## config.mk

```make
export PLATFORM = ihp-sg13g2
export DESIGN_NAME = valids_expander
export DESIGN_NICKNAME = d
export VERILOG_FILES = /design/src/rtl/valids_expander.sv
export SDC_FILE = /design/constraint.sdc
export NUM_CORES = 1
export LEC_CHECK = 0
export BUFFER_PORTS_ARGS = -buffer_cell sg13g2_buf_2
export CAP_MARGIN = 20
export CORE_MARGIN = 22
export CORE_UTILIZATION = 46
export CTS_CLUSTER_DIAMETER = 60
export DETAILED_ROUTE_END_ITERATION = 8
export MAX_ROUTING_LAYER = Metal4
export PLACE_DENSITY = 0.7
export SLEW_MARGIN = 25
export SYNTH_ARGS = -nofsm -noshare
export SYNTH_HDL_FRONTEND = slang
export SYNTH_SLANG_ARGS = --single-unit
```

## constraint.sdc

```tcl
create_clock -name clk -period 2.5 [get_ports clk]
set_input_delay 0.25 -clock clk [delete_from_list [all_inputs] [get_ports clk]]
set_output_delay 0.25 -clock clk [all_outputs]
set_load 0.01 [all_outputs]
```

## src/rtl/valids_expander.sv

```systemverilog
// Expands a lane-count request into one or more contiguous valids-mask beats,
// low lanes first, at most PER_BEAT lanes per beat, with valid/ready on both sides.
module valids_expander #(
    parameter int LANES    = 16,
    parameter int CNT_W    = 5,
    parameter int PER_BEAT = 16
) (
    input  logic             clk,
    input  logic             rst_n,
    input  logic             in_valid,
    output logic             in_ready,
    input  logic [CNT_W-1:0] b,
    output logic             out_valid,
    input  logic             out_ready,
    output logic [LANES-1:0] valids,
    output logic             last,
    output logic             err
);

    localparam logic [CNT_W-1:0] LANES_C    = CNT_W'(LANES);
    localparam logic [CNT_W-1:0] PER_BEAT_C = CNT_W'(PER_BEAT);

    typedef enum logic [0:0] {IDLE, ISSUE} state_t;

    state_t           state;
    logic [CNT_W-1:0] rem;

    logic             in_fire;
    logic             out_fire;
    logic [CNT_W-1:0] src;
    logic [CNT_W-1:0] n;
    logic [LANES-1:0] nxt_valids;
    logic             nxt_last;
    logic [CNT_W-1:0] nxt_rem;

    function automatic logic [CNT_W-1:0] sat_count(input logic [CNT_W-1:0] x);
        return (x > LANES_C) ? LANES_C : x;
    endfunction

    function automatic logic [CNT_W-1:0] beat_count(input logic [CNT_W-1:0] x);
        return (x > PER_BEAT_C) ? PER_BEAT_C : x;
    endfunction

    // One extra bit so a full LANES-wide mask does not wrap to zero.
    function automatic logic [LANES-1:0] lane_mask(input logic [CNT_W-1:0] cnt);
        logic [LANES:0] one;
        logic [LANES:0] m;
        one = (LANES+1)'(1);
        m   = (one << cnt) - one;
        return m[LANES-1:0];
    endfunction

    assign out_fire = out_valid && out_ready;
    assign in_ready = rst_n && (state == IDLE || (out_fire && last && rem == '0));
    assign in_fire  = in_valid && in_ready;

    always_comb begin
        src        = in_fire ? sat_count(b) : rem;
        n          = beat_count(src);
        nxt_valids = lane_mask(n);
        nxt_last   = (src <= PER_BEAT_C);
        nxt_rem    = src - n;
    end

    // Stage boundary: next beat registered onto the outputs.
    always_ff @(posedge clk) begin
        if (!rst_n) begin
            state     <= IDLE;
            rem       <= '0;
            out_valid <= 1'b0;
            valids    <= '0;
            last      <= 1'b0;
            err       <= 1'b0;
        end else if (in_fire) begin
            if (b > LANES_C)
                err <= 1'b1;
            state     <= ISSUE;
            out_valid <= 1'b1;
            valids    <= nxt_valids;
            last      <= nxt_last;
            rem       <= nxt_rem;
        end else if (out_fire) begin
            if (!last) begin
                valids <= nxt_valids;
                last   <= nxt_last;
                rem    <= nxt_rem;
            end else begin
                state     <= IDLE;
                out_valid <= 1'b0;
                valids    <= '0;
                last      <= 1'b0;
            end
        end
    end

endmodule
```

## ihp-sg13g2_excerpts/config.mk

```make
# Excerpt of ihp-sg13g2/config.mk
# The design's config.mk overrides what is set with ?=.
export DONT_USE_CELLS += \
sg13g2_lgcp_1 \
sg13g2_sighold \
sg13g2_slgcp_1 \
sg13g2_dfrbp_2
export IO_PLACER_V ?= Metal2
export IO_PLACER_H ?= Metal3
export CORE_MARGIN ?= 17.5
export PLACE_DENSITY ?= 0.65
export MIN_ROUTING_LAYER    ?= Metal2
export MAX_ROUTING_LAYER    ?= Metal5
```

## ihp-sg13g2_excerpts/tech.lef

```lef
# Excerpt of ihp-sg13g2/lef/sg13g2_tech.lef
LAYER Metal1
  TYPE ROUTING ;
  DIRECTION HORIZONTAL ;
  PITCH 0.42 ;
  WIDTH 0.16 ;
END Metal1
LAYER Metal2
  TYPE ROUTING ;
  DIRECTION VERTICAL ;
  PITCH 0.48 ;
  WIDTH 0.20 ;
END Metal2
LAYER Metal3
  TYPE ROUTING ;
  DIRECTION HORIZONTAL ;
  PITCH 0.42 ;
  WIDTH 0.20 ;
END Metal3
LAYER Metal4
  TYPE ROUTING ;
  DIRECTION VERTICAL ;
  PITCH 0.48 ;
  WIDTH 0.20 ;
END Metal4
LAYER Metal5
  TYPE ROUTING ;
  DIRECTION HORIZONTAL ;
  PITCH 0.42 ;
  WIDTH 0.20 ;
END Metal5
# Excerpt of ihp-sg13g2/lef/sg13g2_stdcell.lef
SITE CoreSite
  CLASS CORE ;
  SIZE 0.48 BY 3.78 ;
END CoreSite
```

## ihp-sg13g2_excerpts/setRC.tcl

```tcl
# Excerpt of ihp-sg13g2/setRC.tcl
# kohm/um and pF/um, for estimates until the routed wires are extracted.
set_layer_rc -layer Metal2 -resistance 2.53519E-03 -capacitance 1.69121E-04
set_layer_rc -layer Metal3 -resistance 1.54329E-03 -capacitance 1.82832E-04
set_layer_rc -layer Metal4 -resistance 6.31424E-04 -capacitance 1.66454E-04
set_layer_rc -layer Metal5 -resistance 6.84051E-04 -capacitance 8.57431E-05
set_wire_rc -signal -resistance 2.07259E-03 -capacitance 1.73072E-04
set_wire_rc -clock -resistance 2.48603E-03 -capacitance 1.44812E-04
```

## ihp-sg13g2_excerpts/cells.lib

```liberty
/* Parts of the Liberty data used for synthesis and timing (excerpt, values as in the source). It
   holds, for a selection of cell families, the type with the most instances after synthesis of run
   1. Some cells of the worst setup path after layout of run 1 are included. Some of that path's
   arcs have their delay table, in full. The other tables are samples, cut to their first index
   points. Everything else is left out. */
/* ihp-sg13g2/lib/sg13g2_stdcell_typ_1p20V_25C.lib */
library (sg13g2_stdcell_typ_1p20V_25C) {
  delay_model : table_lookup;
  capacitive_load_unit (1,pf);
  leakage_power_unit : "1pW";
  time_unit : "1ns";
  voltage_unit : "1V";
  nom_temperature : 25;
  nom_voltage : 1.2;
  operating_conditions (sg13g2_stdcell_typ_1p20V_25C) {
    process : 1;
    temperature : 25;
    voltage : 1.2;
  }
  power_lut_template (POWER_7x7ds1) {
    variable_1 : input_transition_time;
    variable_2 : total_output_net_capacitance;
  }
  lu_table_template (TIMING_DELAY_7x7ds1) {
    variable_1 : input_net_transition;
    variable_2 : total_output_net_capacitance;
  }
  power_lut_template (passive_POWER_7x1ds1) {
    variable_1 : input_transition_time;
  }
  cell (sg13g2_a21oi_1) {
    area : 9.072;
    cell_leakage_power : 114.477;
    pin (Y) {
      direction : "output";
      function : "!((A1*A2)+B1)";
      timing () {
        related_pin : "A2";
        timing_sense : negative_unate;
        timing_type : combinational;
        cell_fall (TIMING_DELAY_7x7ds1) {
          index_1 ("0.0186, 0.0966, 0.174, 0.3294, 0.6408, 1.263, 2.5074");
          index_2 ("0.001, 0.0234, 0.039, 0.0648, 0.108, 0.18, 0.3");
          values ( \
            "0.0437264, 0.138243, 0.202253, 0.307777, 0.484323, 0.777835, 1.26719", \
            "0.0725252, 0.175583, 0.240124, 0.345771, 0.522307, 0.816419, 1.30523", \
            "0.0914559, 0.207923, 0.275062, 0.381905, 0.558629, 0.85247, 1.34211", \
            "0.117786, 0.261257, 0.336195, 0.449849, 0.629933, 0.924408, 1.41415", \
            "0.153592, 0.344823, 0.436272, 0.566693, 0.762833, 1.06775, 1.55973", \
            "0.200996, 0.46861, 0.587389, 0.752247, 0.983912, 1.32493, 1.84301", \
            "0.265774, 0.637842, 0.805929, 1.027, 1.32473, 1.73945, 2.33171" \
          );
        }
      }
      internal_power () {
        related_pin : "B1";
        rise_power (POWER_7x7ds1) {
          index_1 ("0.0186, 0.0966, 0.174");
          index_2 ("0.001, 0.0234, 0.039");
          values ( \
            "0.00220478, 0.00264468, 0.0026041", \
            "0.00214634, 0.00240001, 0.00244723", \
            "0.00229774, 0.00232475, 0.00238325" \
          );
        }
      }
    }
    pin (A1) {
      direction : "input";
      capacitance : 0.00301392;
    }
    pin (A2) {
      direction : "input";
      capacitance : 0.00304949;
    }
    pin (B1) {
      direction : "input";
      capacitance : 0.00287829;
    }
  }
  cell (sg13g2_dfrbpq_1) {
    area : 48.9888;
    cell_leakage_power : 510.516;
    pin (Q) {
      direction : "output";
      function : "IQ";
      timing () {
        related_pin : "CLK";
        timing_sense : non_unate;
        timing_type : rising_edge;
        cell_fall (TIMING_DELAY_7x7ds1) {
          index_1 ("0.0186, 0.0966, 0.174, 0.3294, 0.6408, 1.263, 2.5074");
          index_2 ("0.001, 0.0234, 0.039, 0.0648, 0.108, 0.18, 0.3");
          values ( \
            "0.154285, 0.209118, 0.243731, 0.300859, 0.396453, 0.555453, 0.820278", \
            "0.191894, 0.246853, 0.281603, 0.338701, 0.434144, 0.593605, 0.857955", \
            "0.217177, 0.272107, 0.306819, 0.363899, 0.459339, 0.618299, 0.883161", \
            "0.253708, 0.308658, 0.343414, 0.400468, 0.495945, 0.654813, 0.919667", \
            "0.304544, 0.359502, 0.394272, 0.451322, 0.546755, 0.705678, 0.97054", \
            "0.373717, 0.428682, 0.463415, 0.520528, 0.615938, 0.774976, 1.03977", \
            "0.460282, 0.51517, 0.549932, 0.607023, 0.702482, 0.861511, 1.12629" \
          );
        }
      }
    }
    pin (CLK) {
      direction : "input";
      capacitance : 0.00276968;
      internal_power () {
        rise_power (passive_POWER_7x1ds1) {
          index_1 ("0.0186, 0.0966, 0.174");
          values ( \
            "0.0110468, 0.0106605, 0.0106869" \
          );
        }
      }
    }
    pin (D) {
      direction : "input";
      capacitance : 0.00141962;
    }
    pin (RESET_B) {
      direction : "input";
      capacitance : 0.00508666;
    }
    ff (IQ,IQN) {
      clear : "RESET_B'";
      clocked_on : "CLK";
      next_state : "D";
    }
  }
  cell (sg13g2_nand2_1) {
    area : 7.2576;
    cell_leakage_power : 81.2456;
    pin (Y) {
      direction : "output";
      function : "!(A*B)";
    }
    pin (A) {
      direction : "input";
      capacitance : 0.00288593;
    }
    pin (B) {
      direction : "input";
      capacitance : 0.00297812;
    }
  }
  cell (sg13g2_nand3_1) {
    area : 9.072;
    pin (Y) {
      direction : "output";
      function : "!(A*B*C)";
      timing () {
        related_pin : "A";
        timing_sense : negative_unate;
        timing_type : combinational;
        cell_fall (TIMING_DELAY_7x7ds1) {
          index_1 ("0.0186, 0.0966, 0.174, 0.3294, 0.6408, 1.263, 2.5074");
          index_2 ("0.001, 0.0234, 0.039, 0.0648, 0.108, 0.18, 0.3");
          values ( \
            "0.0439296, 0.180243, 0.273306, 0.426913, 0.684112, 1.11264, 1.82685", \
            "0.0694206, 0.217081, 0.310674, 0.464647, 0.722055, 1.15111, 1.86538", \
            "0.0856332, 0.252329, 0.347774, 0.502035, 0.759518, 1.18809, 1.90242", \
            "0.108146, 0.311207, 0.416124, 0.575859, 0.834069, 1.2623, 1.97746", \
            "0.140848, 0.401689, 0.527262, 0.708536, 0.98259, 1.41476, 2.12781", \
            "0.187646, 0.531913, 0.692326, 0.915855, 1.23504, 1.70455, 2.43509", \
            "0.254861, 0.712685, 0.926169, 1.21319, 1.61689, 2.17871, 2.99382" \
          );
        }
      }
    }
    pin (A) {
      direction : "input";
      capacitance : 0.00287977;
    }
    pin (B) {
      direction : "input";
      capacitance : 0.00300949;
    }
    pin (C) {
      direction : "input";
      capacitance : 0.00297917;
    }
  }
}
```

* The excerpt's cells in the synthesized netlist of run 1 *
instances and area
  library cell                   number  area (sq um)
  dfrbpq_1                       23      1126.7
  a21oi_1                        18      163.3
  nand2_1                        18      130.6
  nand3_1                        8       72.6
  types not in the excerpt (22)  85      859.7
  total                          152     2353.0

* Slew, load and delay along the final worst setup path of run 1 *
Loads are pin plus wire capacitance. Wire resistance can move a delay away from a plain table lookup.

launch
  path kind = register to register
  clock arrival at the launching flip-flop = 0.1919 ns

arc by arc
  library cell  pins    transitions  input wire delay (ns)  input slew (ns)  output load (pF)  cell delay (ns)
  dfrbpq_1      CLK->Q  rise->fall   0.0000                 0.0500           0.0204            0.2167
  or4_2         B->X    fall->fall   0.0003                 0.0701           0.0202            0.2884
  o21ai_1       A1->Y   fall->rise   0.0001                 0.0788           0.0150            0.1884
  buf_1         A->X    rise->rise   0.0001                 0.1790           0.0293            0.1882
  nand3_1       A->Y    rise->fall   0.0003                 0.1260           0.0141            0.1659
  a221oi_1      B2->Y   fall->rise   0.0003                 0.1472           0.0245            0.3647
  a21o_1        A2->X   rise->rise   0.0005                 0.3601           0.0055            0.1990
  a21oi_1       A2->Y   rise->fall   0.0001                 0.0460           0.0033            0.0640

end of the path
  arrival = 1.8688 ns
  data required time = 2.5696 ns
  path slack = 0.7007 ns

==> metrics.md, run 1 <==
| Metric | Value |
|---|---|
| Outcome | `finished, final reports clean` |
| Average size of a mapped cell | `15.48 sq um` |
| Pins over their fanout limit | `0` |
| Worst EP required | `2.57 ns` |
| Total Routing Usage GR | `6.992%` |
| Post-route ant nets | `0` |
| Least-Margin Pin Slew | `0.3601 ns` |
| CTS max path bufs | `2` |
| Simple-Gate Fraction of Synth Area | `24.91%` |
| Yosys reg bits | `23` |
| Pre-antenna DRT Iters | `4` |
| Slowest-stage cell, CP | `a221oi_1` |
| H-tree depth | `2` |
| Max capacitance violation total | `0` |
| Synthesis-to-finish area growth | `20.59%` |
| Remaining Overflow, GRT | `0` |
| YS warnings | `1` |
| Hpwl dp | `3858 microns` |
| Die Width | `115.5 microns` |
| Post-synthesis compound-gate area fraction | `22.66%` |
| IO Pins | `29` |
| Placeable Area | `0.004834 sq mm` |
| Vert. Die Dim | `115.5 microns` |
| P_leak | `135.4 nW` |
| Slew Viols, Final | `0` |
| Setup Crit Path Kind | `flip-flop to flip-flop` |
| Final Util | `58.71%` |
| Worst Hold Launch | `in_valid` |
| Combinational family with the most area after synthesis | `simple AND/OR/NAND/NOR gates` |
| Worst setup EP type | `flip-flop` |
| Clk_skew | `0.008193 ns` |
| Largest net degree at the start of global routing | `9` |
| Placed cells | `203` |
| # setup viols final | `0` |
| Crit Path Max Fanout | `8` |
| TritonCTS clock tree | `built` |
| Netlist cell types | `26` |
| Post-CTS setup buffers | `0` |
| CP arrival | `1.87 ns` |
| Total CTS buffers | `5` |
| Clock root cell | `buf_4` |
| Sink Count | `23` |
| Initial antenna violation count | `0` |
| Worst R2R Path Depth | `7` |
| Finished Layout Cells | `209` |
| Port bufs | `28` |
| Fin. Hold Viols | `0` |
| Mapped Area | `0.002353 sq mm` |
| FILL cells | `277` |
| Layout Nets | `219` |
| RR Endpoint | `valids[0]` |
| VDD IR max | `0.001316 V` |
| WL final | `4712 microns` |
| Final hold slack | `0.2840 ns` |
| First-pass GRT wire length | `7704 microns` |
| Share of layout cells above drive strength 1 | `17.22%` |
| Worst Hold End | `state` |
| Placed cell area | `0.002760 sq mm` |
| # diodes | `0` |
| CP max stage delay | `0.36 ns` |
| Post-cts resize count | `0` |
| Min-Delay Path Class | `input pin to flip-flop` |
| Fmax | `0.5558 GHz` |
| Post-synthesis sequential area ratio | `47.89%` |
| Hold path cells | `3` |
| Critical path launch point type | `flip-flop` |
| Clock period minus final worst setup slack | `1.799 ns` |
| XOR/XNOR share of the synthesized area | `0%` |
| Die Area | `0.01335 sq mm` |
| Max-slew headroom | `85.64%` |
| P per Cell Area | `266.1 mW/mm^2` |
| Reg-to-reg startpoint | `rem[1]` |
| Period utilization | `71.97%` |
| Clock-pin slew on the worst setup and hold paths | `0.05 ns` |
| Initial DRC count | `103` |
| Final instance area | `0.002838 sq mm` |
| Setup Total Neg Slack | `0 ns` |
| Routability congestion estimate | `0.6326` |
| Tap cells | `0` |
| Drt drc | `0` |
| Row Count | `18` |
| Post-Syn Instances | `152` |
| Post-CTS Hold Fix Bufs | `0` |
| Clk Latency, worst-skew pair | `0.19 ns` |
| Number of global-route vias before repair | `1,309` |
| CP cell instances | `or4_2 -> o21ai_1 -> buf_1 -> nand3_1 -> a221oi_1 -> a21o_1 -> a21oi_1` |
| Drt wl/cell | `22.55 microns` |
| Vias per inst | `5.900` |
| R2r setup slk | `0.70 ns` |
| DR vias | `1,233` |
| Post-synthesis mux area share | `0%` |
| Starting Density | `48.69%` |
| RSZ-0062 raised after global routing | `false` |
==> layer usage <==
layer / track usage, % / wire, microns / vias up
Metal5: - / 0 / -
Metal4: 0 / 168 / 0
Metal3: 7.658 / 2011 / 33
Metal2: 13.10 / 2532 / 550
Metal1: - / - / 650
==> Yosys cell counts, drive strengths merged <==
master  count  area [sq um]
dfrbpq     23          1127
nand2      19         141.5
a21oi      18         163.3
and2       13         117.9
a21o       11         139.7
o21ai      11         99.79
a22oi       8         86.79
buf         8         72.58
nand3       8         72.58
nor2        6         43.55
inv         5         27.22
a221oi      3         43.55
nand2b      3         27.22
nand4       3         32.66
and3        2         25.40
and4        2         29.03
nor2b       2         18.14
or4         2         30.84
nand3b      1         12.70
nor4        1         10.89
or2         1         10.89
or3         1         12.70
tiehi       1         7.258
==> worst max-delay path by stage <==
stage | start | to | cells after the start
5_1_grt | rem[2] | valids[4] | 7
3_5_place_dp | rem[1] | valids[0] | 7
2_1_floorplan | rem[0] | valids[4] | 7
3_3_place_gp | rem[2] | valids[4] | 7
4_1_cts | rem[2] | valids[0] | 7
6_report | rem[1] | valids[0] | 7
==> critical path, delay by kind of cell (launching register included) <==
family                 cells  cell delay (ns)
DFF                        1             0.22
AOI/OAI and AO/OA          4             0.81
and+or+nand+nor            2             0.46
buffers and inverters      1             0.19
==> power breakdown <==
part           total (mW)  switching [mW]  internal (mW)
Clock               0.155          0.0801         0.0750
Sequential          0.520         0.00501          0.515
Combinational      0.0798          0.0490         0.0308
==> flip-flops by register name, summed over array words and instances (netlist names) <==
register  count
valids       16
rem           4
err           1
last          1
state         1
==> cell usage in the layout, fill, tap and decap left out, types with 9 or more instances in the layout <==
master and count:
buf_2 28, dfrbpq_1 23, tiehi 23, nand2_1 18
a21oi_1 18, and2_1 13, o21ai_1 11, a21o_1 11
buf_1 9
==> kinds of logic (layout without fill, tap and decap cells) <==
| family | Yosys count | count (layout) |
|---|---|---|
| buffers and inverters | 13 | 48 |
| AO/OA/AOI/OAI | 51 | 51 |
| flip-flops | 23 | 23 |
| AND/OR/NAND/NOR | 64 | 64 |
| other | 1 | 23 |
==> metrics by stage <==
step	worst slack, ns	total power, mW
floorplan	1.071	0.5762
global placement	0.8378	0.6050
detailed placement	0.7661	0.6063
CTS	0.7388	0.7591
global route	0.5741	0.7837
finish	0.7007	0.7550
==> cell type report <==
cell class | count | area [sq um] | area share [%]
Timing Repair Buffer | 37 | 319.3 | 11.25
Sequential cell | 23 | 1127 | 39.71
Tie cell | 23 | 166.9 | 5.882
Clock buffer | 5 | 72.58 | 2.558
Inverter | 5 | 27.22 | 0.9591
Multi-Input combinational cell | 115 | 1119 | 39.45
Clock inverter | 1 | 5.443 | 0.1918
Note: power is estimated with default switching activity, not from simulation.
==> run 2, diff against run 1 <==
==> constraint.sdc (replaced) <==
create_clock -name clk -period 1.9 [get_ports clk]
set_input_delay 0.19 -clock clk [delete_from_list [all_inputs] [get_ports clk]]
set_output_delay 0.19 -clock clk [all_outputs]
set_load 0.01 [all_outputs]
==> metrics.md, run 2 (same netlist as run 1, synthesis figures left out) <==
| Metric | Value |
|---|---|
| Outcome | `finished, final reports clean` |
| VDD IR max | `0.003010 V` |
| Initial DRC count | `104` |
| # diodes | `0` |
| P per Cell Area | `351.1 mW/mm^2` |
| Setup Crit Path Kind | `flip-flop to flip-flop` |
| Post-route ant nets | `0` |
| Clk Latency, worst-skew pair | `0.20 ns` |
| Clock-pin slew on the worst setup and hold paths | `0.05 ns` |
| Clk_skew | `0.01049 ns` |
| Flop pwr share | `68.7%` |
| Post-cts resize count | `0` |
| Layout Nets | `219` |
| Max capacitance violation total | `0` |
| Drt wl/cell | `23.19 microns` |
| Largest net degree at the start of global routing | `9` |
| Min-Delay Path Class | `input pin to flip-flop` |
| Drt drc | `0` |
| Synthesis-to-finish area growth | `20.66%` |
| Pre-antenna DRT Iters | `4` |
| Sw frac | `18.04%` |
| Total Routing Usage GR | `7.328%` |
| Fin. Hold Viols | `0` |
| Crit Path Max Fanout | `6` |
| Port bufs | `28` |
| Sink Count | `23` |
| Clock root cell | `buf_4` |
| Clk pwr share | `20.8%` |
| CTS max path bufs | `2` |
| Placeable Area | `0.004834 sq mm` |
| P_leak | `132.3 nW` |
| Slew Viols, Final | `0` |
| Most frequent cells in the layout | `buf_2 (29), dfrbpq_1 (23), tiehi (23)` |
| Worst EP required | `1.98 ns` |
| Pins over their fanout limit | `0` |
| Final Util | `58.75%` |
| Largest register by flop count | `valids` |
| Switching power | `0.1798 mW` |
| RSZ-0062 raised after global routing | `false` |
| Initial antenna violation count | `0` |
| Clock period minus final worst setup slack | `1.705 ns` |
| Post-CTS setup buffers | `0` |
| WL final | `4847 microns` |
| Final hold slack | `0.2281 ns` |
| Worst setup EP type | `flip-flop` |
| Setup Total Neg Slack | `0 ns` |
| CP max stage delay | `0.29 ns` |
| H-tree depth | `2` |
| Cell-internal power | `0.8171 mW` |
| IO Pins | `29` |
| Die Width | `115.5 microns` |
| Vias per inst | `5.871` |
| Top Registers | `valids: 16 flops, rem: 4 flops` |
| Number of global-route vias before repair | `1,287` |
| Post-CTS Hold Fix Bufs | `0` |
| # setup viols final | `0` |
| Tap cells | `0` |
| First-pass GRT wire length | `7977 microns` |
| TritonCTS clock tree | `built` |
| Starting Density | `48.69%` |
| Remaining Overflow, GRT | `0` |
| Placed cell area | `0.002762 sq mm` |
| CP arrival | `1.79 ns` |
| Total CTS buffers | `5` |
| Row Count | `18` |
| Period utilization | `89.73%` |
| DR vias | `1,227` |
| Share of layout cells above drive strength 1 | `17.70%` |
| Vert. Die Dim | `115.5 microns` |
| Fmax | `0.5866 GHz` |
| Max-slew headroom | `87.13%` |
| Critical path launch point type | `flip-flop` |
| Hpwl dp | `3919 microns` |
| Routability congestion estimate | `0.6310` |
| Number of flip-flops under the largest register name | `16` |
| Commonest non-fill, non-tap cell in the layout | `buf_2` |
| Die Area | `0.01335 sq mm` |
| Final instance area | `0.002840 sq mm` |
| CP cell instances | `or4_2 -> o21ai_1 -> buf_2 -> nand4_1 -> a22oi_1 -> and3_1 -> a21o_1` |
| Gate power share | `10.5%` |
| Slowest-stage cell, CP | `or4_2` |
| Least-Margin Pin Slew | `0.3227 ns` |
## run 2: cell count changes in the layout (fill, tap and decap cells not counted)
cell   previous run  this run
buf_1             9         8
buf_2            28        29
## run 2: worst paths after layout
check | depth (start not counted) | end | startpoint | slack [ns]
worst max-delay path | 7 | valids[6] | rem[0] | 0.20
worst min-delay path | 3 | state | in_valid | 0.23
worst max register to register | 7 | valids[6] | rem[0] | 0.20
worst min register to register | 2 | valids[12] | valids[12] | 0.29
## run 2: final cells by class
type                       instances  area [sq um]
clock buffer                       5         72.58
timing repair buffer              37         321.1
tie                               23         166.9
clock inverter                     1         5.443
sequential                        23          1127
fill                             292          1994
inverter                           5         27.22
multi-input combinational        115          1119
## run 2: layer usage
metal   track usage (%)  wire [microns]
Metal5                -               0
Metal2            14.39            2638
Metal3            7.527            2029
Metal4                0             180
## run 2: power by group through the flow
stage / sequential, mW / clock, mW / combinational (mW)
final: 0.685 / 0.208 / 0.105
after global routing: 0.685 / 0.235 / 0.119
after CTS: 0.685 / 0.214 / 0.106
after detailed placement: 0.694 / 0 / 0.105
after global placement: 0.693 / 0 / 0.103
after floorplan: 0.696 / 0 / 0.0625
## run 2: per-stage QoR
stage                     power [mW]  setup slack [ns]  std cells
after floorplan               0.7581            0.4713        174
after global placement        0.7960            0.2817        203
after detailed placement      0.7991            0.2270        203
after CTS                      1.005            0.1855        209
after global routing           1.038           0.01008        209
final                         0.9970            0.1951        209
## run 2: worst max-delay path, delay by kind of cell (launching register included)
kind / cells / cell delay (ns)
AOI/OAI and AO/OA: 3 / 0.54
buffers and inverters: 1 / 0.17
and+or+nand+nor: 3 / 0.68
DFF: 1 / 0.21
==> run 3, diff against run 2 <==
--- a/config.mk
+++ b/config.mk
@@ -12,7 +12,7 @@
 export CTS_CLUSTER_DIAMETER = 60
 export DETAILED_ROUTE_END_ITERATION = 8
 export MAX_ROUTING_LAYER = Metal4
-export PLACE_DENSITY = 0.7
+export PLACE_DENSITY = 0.67
 export SLEW_MARGIN = 25
 export SYNTH_ARGS = -nofsm -noshare
 export SYNTH_HDL_FRONTEND = slang
==> metrics.md, run 3 (same netlist as run 1, synthesis figures left out) <==
| Metric | Value |
|---|---|
| Fmax | `0.5822 GHz` |
| Most frequent cells in the layout | `buf_2 (29), dfrbpq_1 (23), tiehi (23)` |
| Synthesis-to-finish area growth | `20.66%` |
| Top Registers | `valids: 16 flops, rem: 4 flops` |
| WL final | `4688 microns` |
| Port bufs | `28` |
| Critical path launch point type | `flip-flop` |
| RSZ-0062 raised after global routing | `false` |
| # setup viols final | `0` |
| Post-CTS setup buffers | `0` |
| Die Width | `115.5 microns` |
| Max capacitance violation total | `0` |
| Drt drc | `0` |
| Vert. Die Dim | `115.5 microns` |
| Pre-antenna DRT Iters | `4` |
| Remaining Overflow, GRT | `0` |
| TritonCTS clock tree | `built` |
| Clk Latency, worst-skew pair | `0.19 ns` |
| Share of layout cells above drive strength 1 | `17.70%` |
| Initial antenna violation count | `0` |
| Total CTS buffers | `5` |
| IO Pins | `29` |
| CP max stage delay | `0.28 ns` |
| Min-Delay Path Class | `input pin to flip-flop` |
| H-tree depth | `2` |
| Starting Density | `48.69%` |
| Finished Layout Cells | `209` |
| Number of global-route vias before repair | `1,267` |
| Final instance area | `0.002840 sq mm` |
| Post-route ant nets | `0` |
| Final worst slack | `0.1825 ns` |
| Placed cell area | `0.002762 sq mm` |
| Clock root cell | `buf_4` |
| Row Count | `18` |
| CTS max path bufs | `2` |
| Drt wl/cell | `22.43 microns` |
| P per Cell Area | `349.3 mW/mm^2` |
| Routability congestion estimate | `0.6393` |
| Die Area | `0.01335 sq mm` |
| Largest register by flop count | `valids` |
| Outcome | `finished, final reports clean` |
| CP arrival | `1.80 ns` |
| Pins over their fanout limit | `0` |
| Clock period minus final worst setup slack | `1.718 ns` |
| First-pass GRT wire length | `7740 microns` |
| Fin. Hold Viols | `0` |
| Commonest non-fill, non-tap cell in the layout | `buf_2` |
| Worst setup EP type | `flip-flop` |
| Largest net degree at the start of global routing | `9` |
| Hold path cells | `3` |
| Least-Margin Pin Slew | `0.3372 ns` |
| Total Routing Usage GR | `7.024%` |
| Clock-pin slew on the worst setup and hold paths | `0.05 ns` |
| Pre-CTS setup slack | `0.2283 ns` |
| Hpwl dp | `3825 microns` |
| Worst path bufs/invs | `1` |
| Vias per inst | `5.703` |
| Worst R2R Path Depth | `7` |
| P_leak | `136.2 nW` |
| DR vias | `1,192` |
| Crit Path Max Fanout | `6` |
| Placeable Area | `0.004834 sq mm` |
| Tap cells | `0` |
| Placed cells | `203` |
| Crit path depth | `7` |
| VDD IR max | `0.003881 V` |
| Initial DRC count | `99` |
| Slew Viols, Final | `0` |
| Slowest-stage cell, CP | `or4_2` |
| Max-slew headroom | `86.55%` |
| Number of flip-flops under the largest register name | `16` |
| Setup Total Neg Slack | `0 ns` |
| Clk_skew | `0.006739 ns` |
| # diodes | `0` |
| Period utilization | `90.40%` |
| Worst EP required | `1.98 ns` |
| Layout Nets | `219` |
| Setup Crit Path Kind | `flip-flop to flip-flop` |
| Sink Count | `23` |
| CP cell instances | `or4_2 -> o21ai_1 -> buf_1 -> nand4_1 -> a221oi_1 -> a22oi_1 -> a21o_1` |
| Critical path's top delay family | `compound AO/OA/AOI/OAI gates` |
==> run 3: cell counts in the layout (fill, tap and decap cells not counted) <==
Identical to the previous run, type by type.
==> run 3: metal layers <==
layer   global-route usage, %  vias up  routed length [microns]  share of wire, %
Metal5                      -        -                        0                 0
Metal4                      0        0                       73               1.6
Metal3                  7.527       12                     2052                44
Metal2                  13.38      529                     2562                55
Metal1                      -      651                        -                 -
==> run 3: where the power goes <==
group	switching, mW	internal [mW]	total (mW)
Clock	0.103	0.0986	0.202
Combinational	0.0642	0.0409	0.105
Sequential	0.00724	0.678	0.685
Total	0.174	0.817	0.992
==> run 3: repair_timing <==
item / in CTS / in global routing
endpoints found under the setup margin: 0 / 1
resized for setup: 0 / 0
hold buffers: 0 / 0
==> run 3: area by class of cell <==
type | instances | area (sq um)
multi-input cells | 115 | 1119
flip-flops and latches | 23 | 1127
repair buffers | 37 | 321.1
clock buffers | 5 | 72.58
inverters | 5 | 27.22
tie cells | 23 | 166.9
fillers | 270 | 1994
clock inverters | 1 | 5.443
==> run 3: stage by stage <==
stage / hold WS, ns / power (mW) / util [%]
after global placement: 0.2772 / 0.7975 / 57.13
after global routing: 0.2113 / 1.032 / 58.75
after detailed placement: 0.2848 / 0.7991 / 57.13
final: 0.2205 / 0.9917 / 58.75
after CTS: 0.2162 / 0.9984 / 58.75
after floorplan: 0.2820 / 0.7581 / -
==> run 3: path summary, 6_finish.rpt <==
path	slack (ns)	to	startpoint
hold / removal	0.22	err	b[4]
setup / recovery	0.18	valids[4]	rem[2]
setup reg to reg	0.18	valids[4]	rem[2]
hold reg to reg	0.29	valids[5]	valids[5]
==> run 3: worst min-delay path: stages <==
cell and delay [ns]:
buf_2 0.08, nand3_1 0.04, a21oi_1 0.05
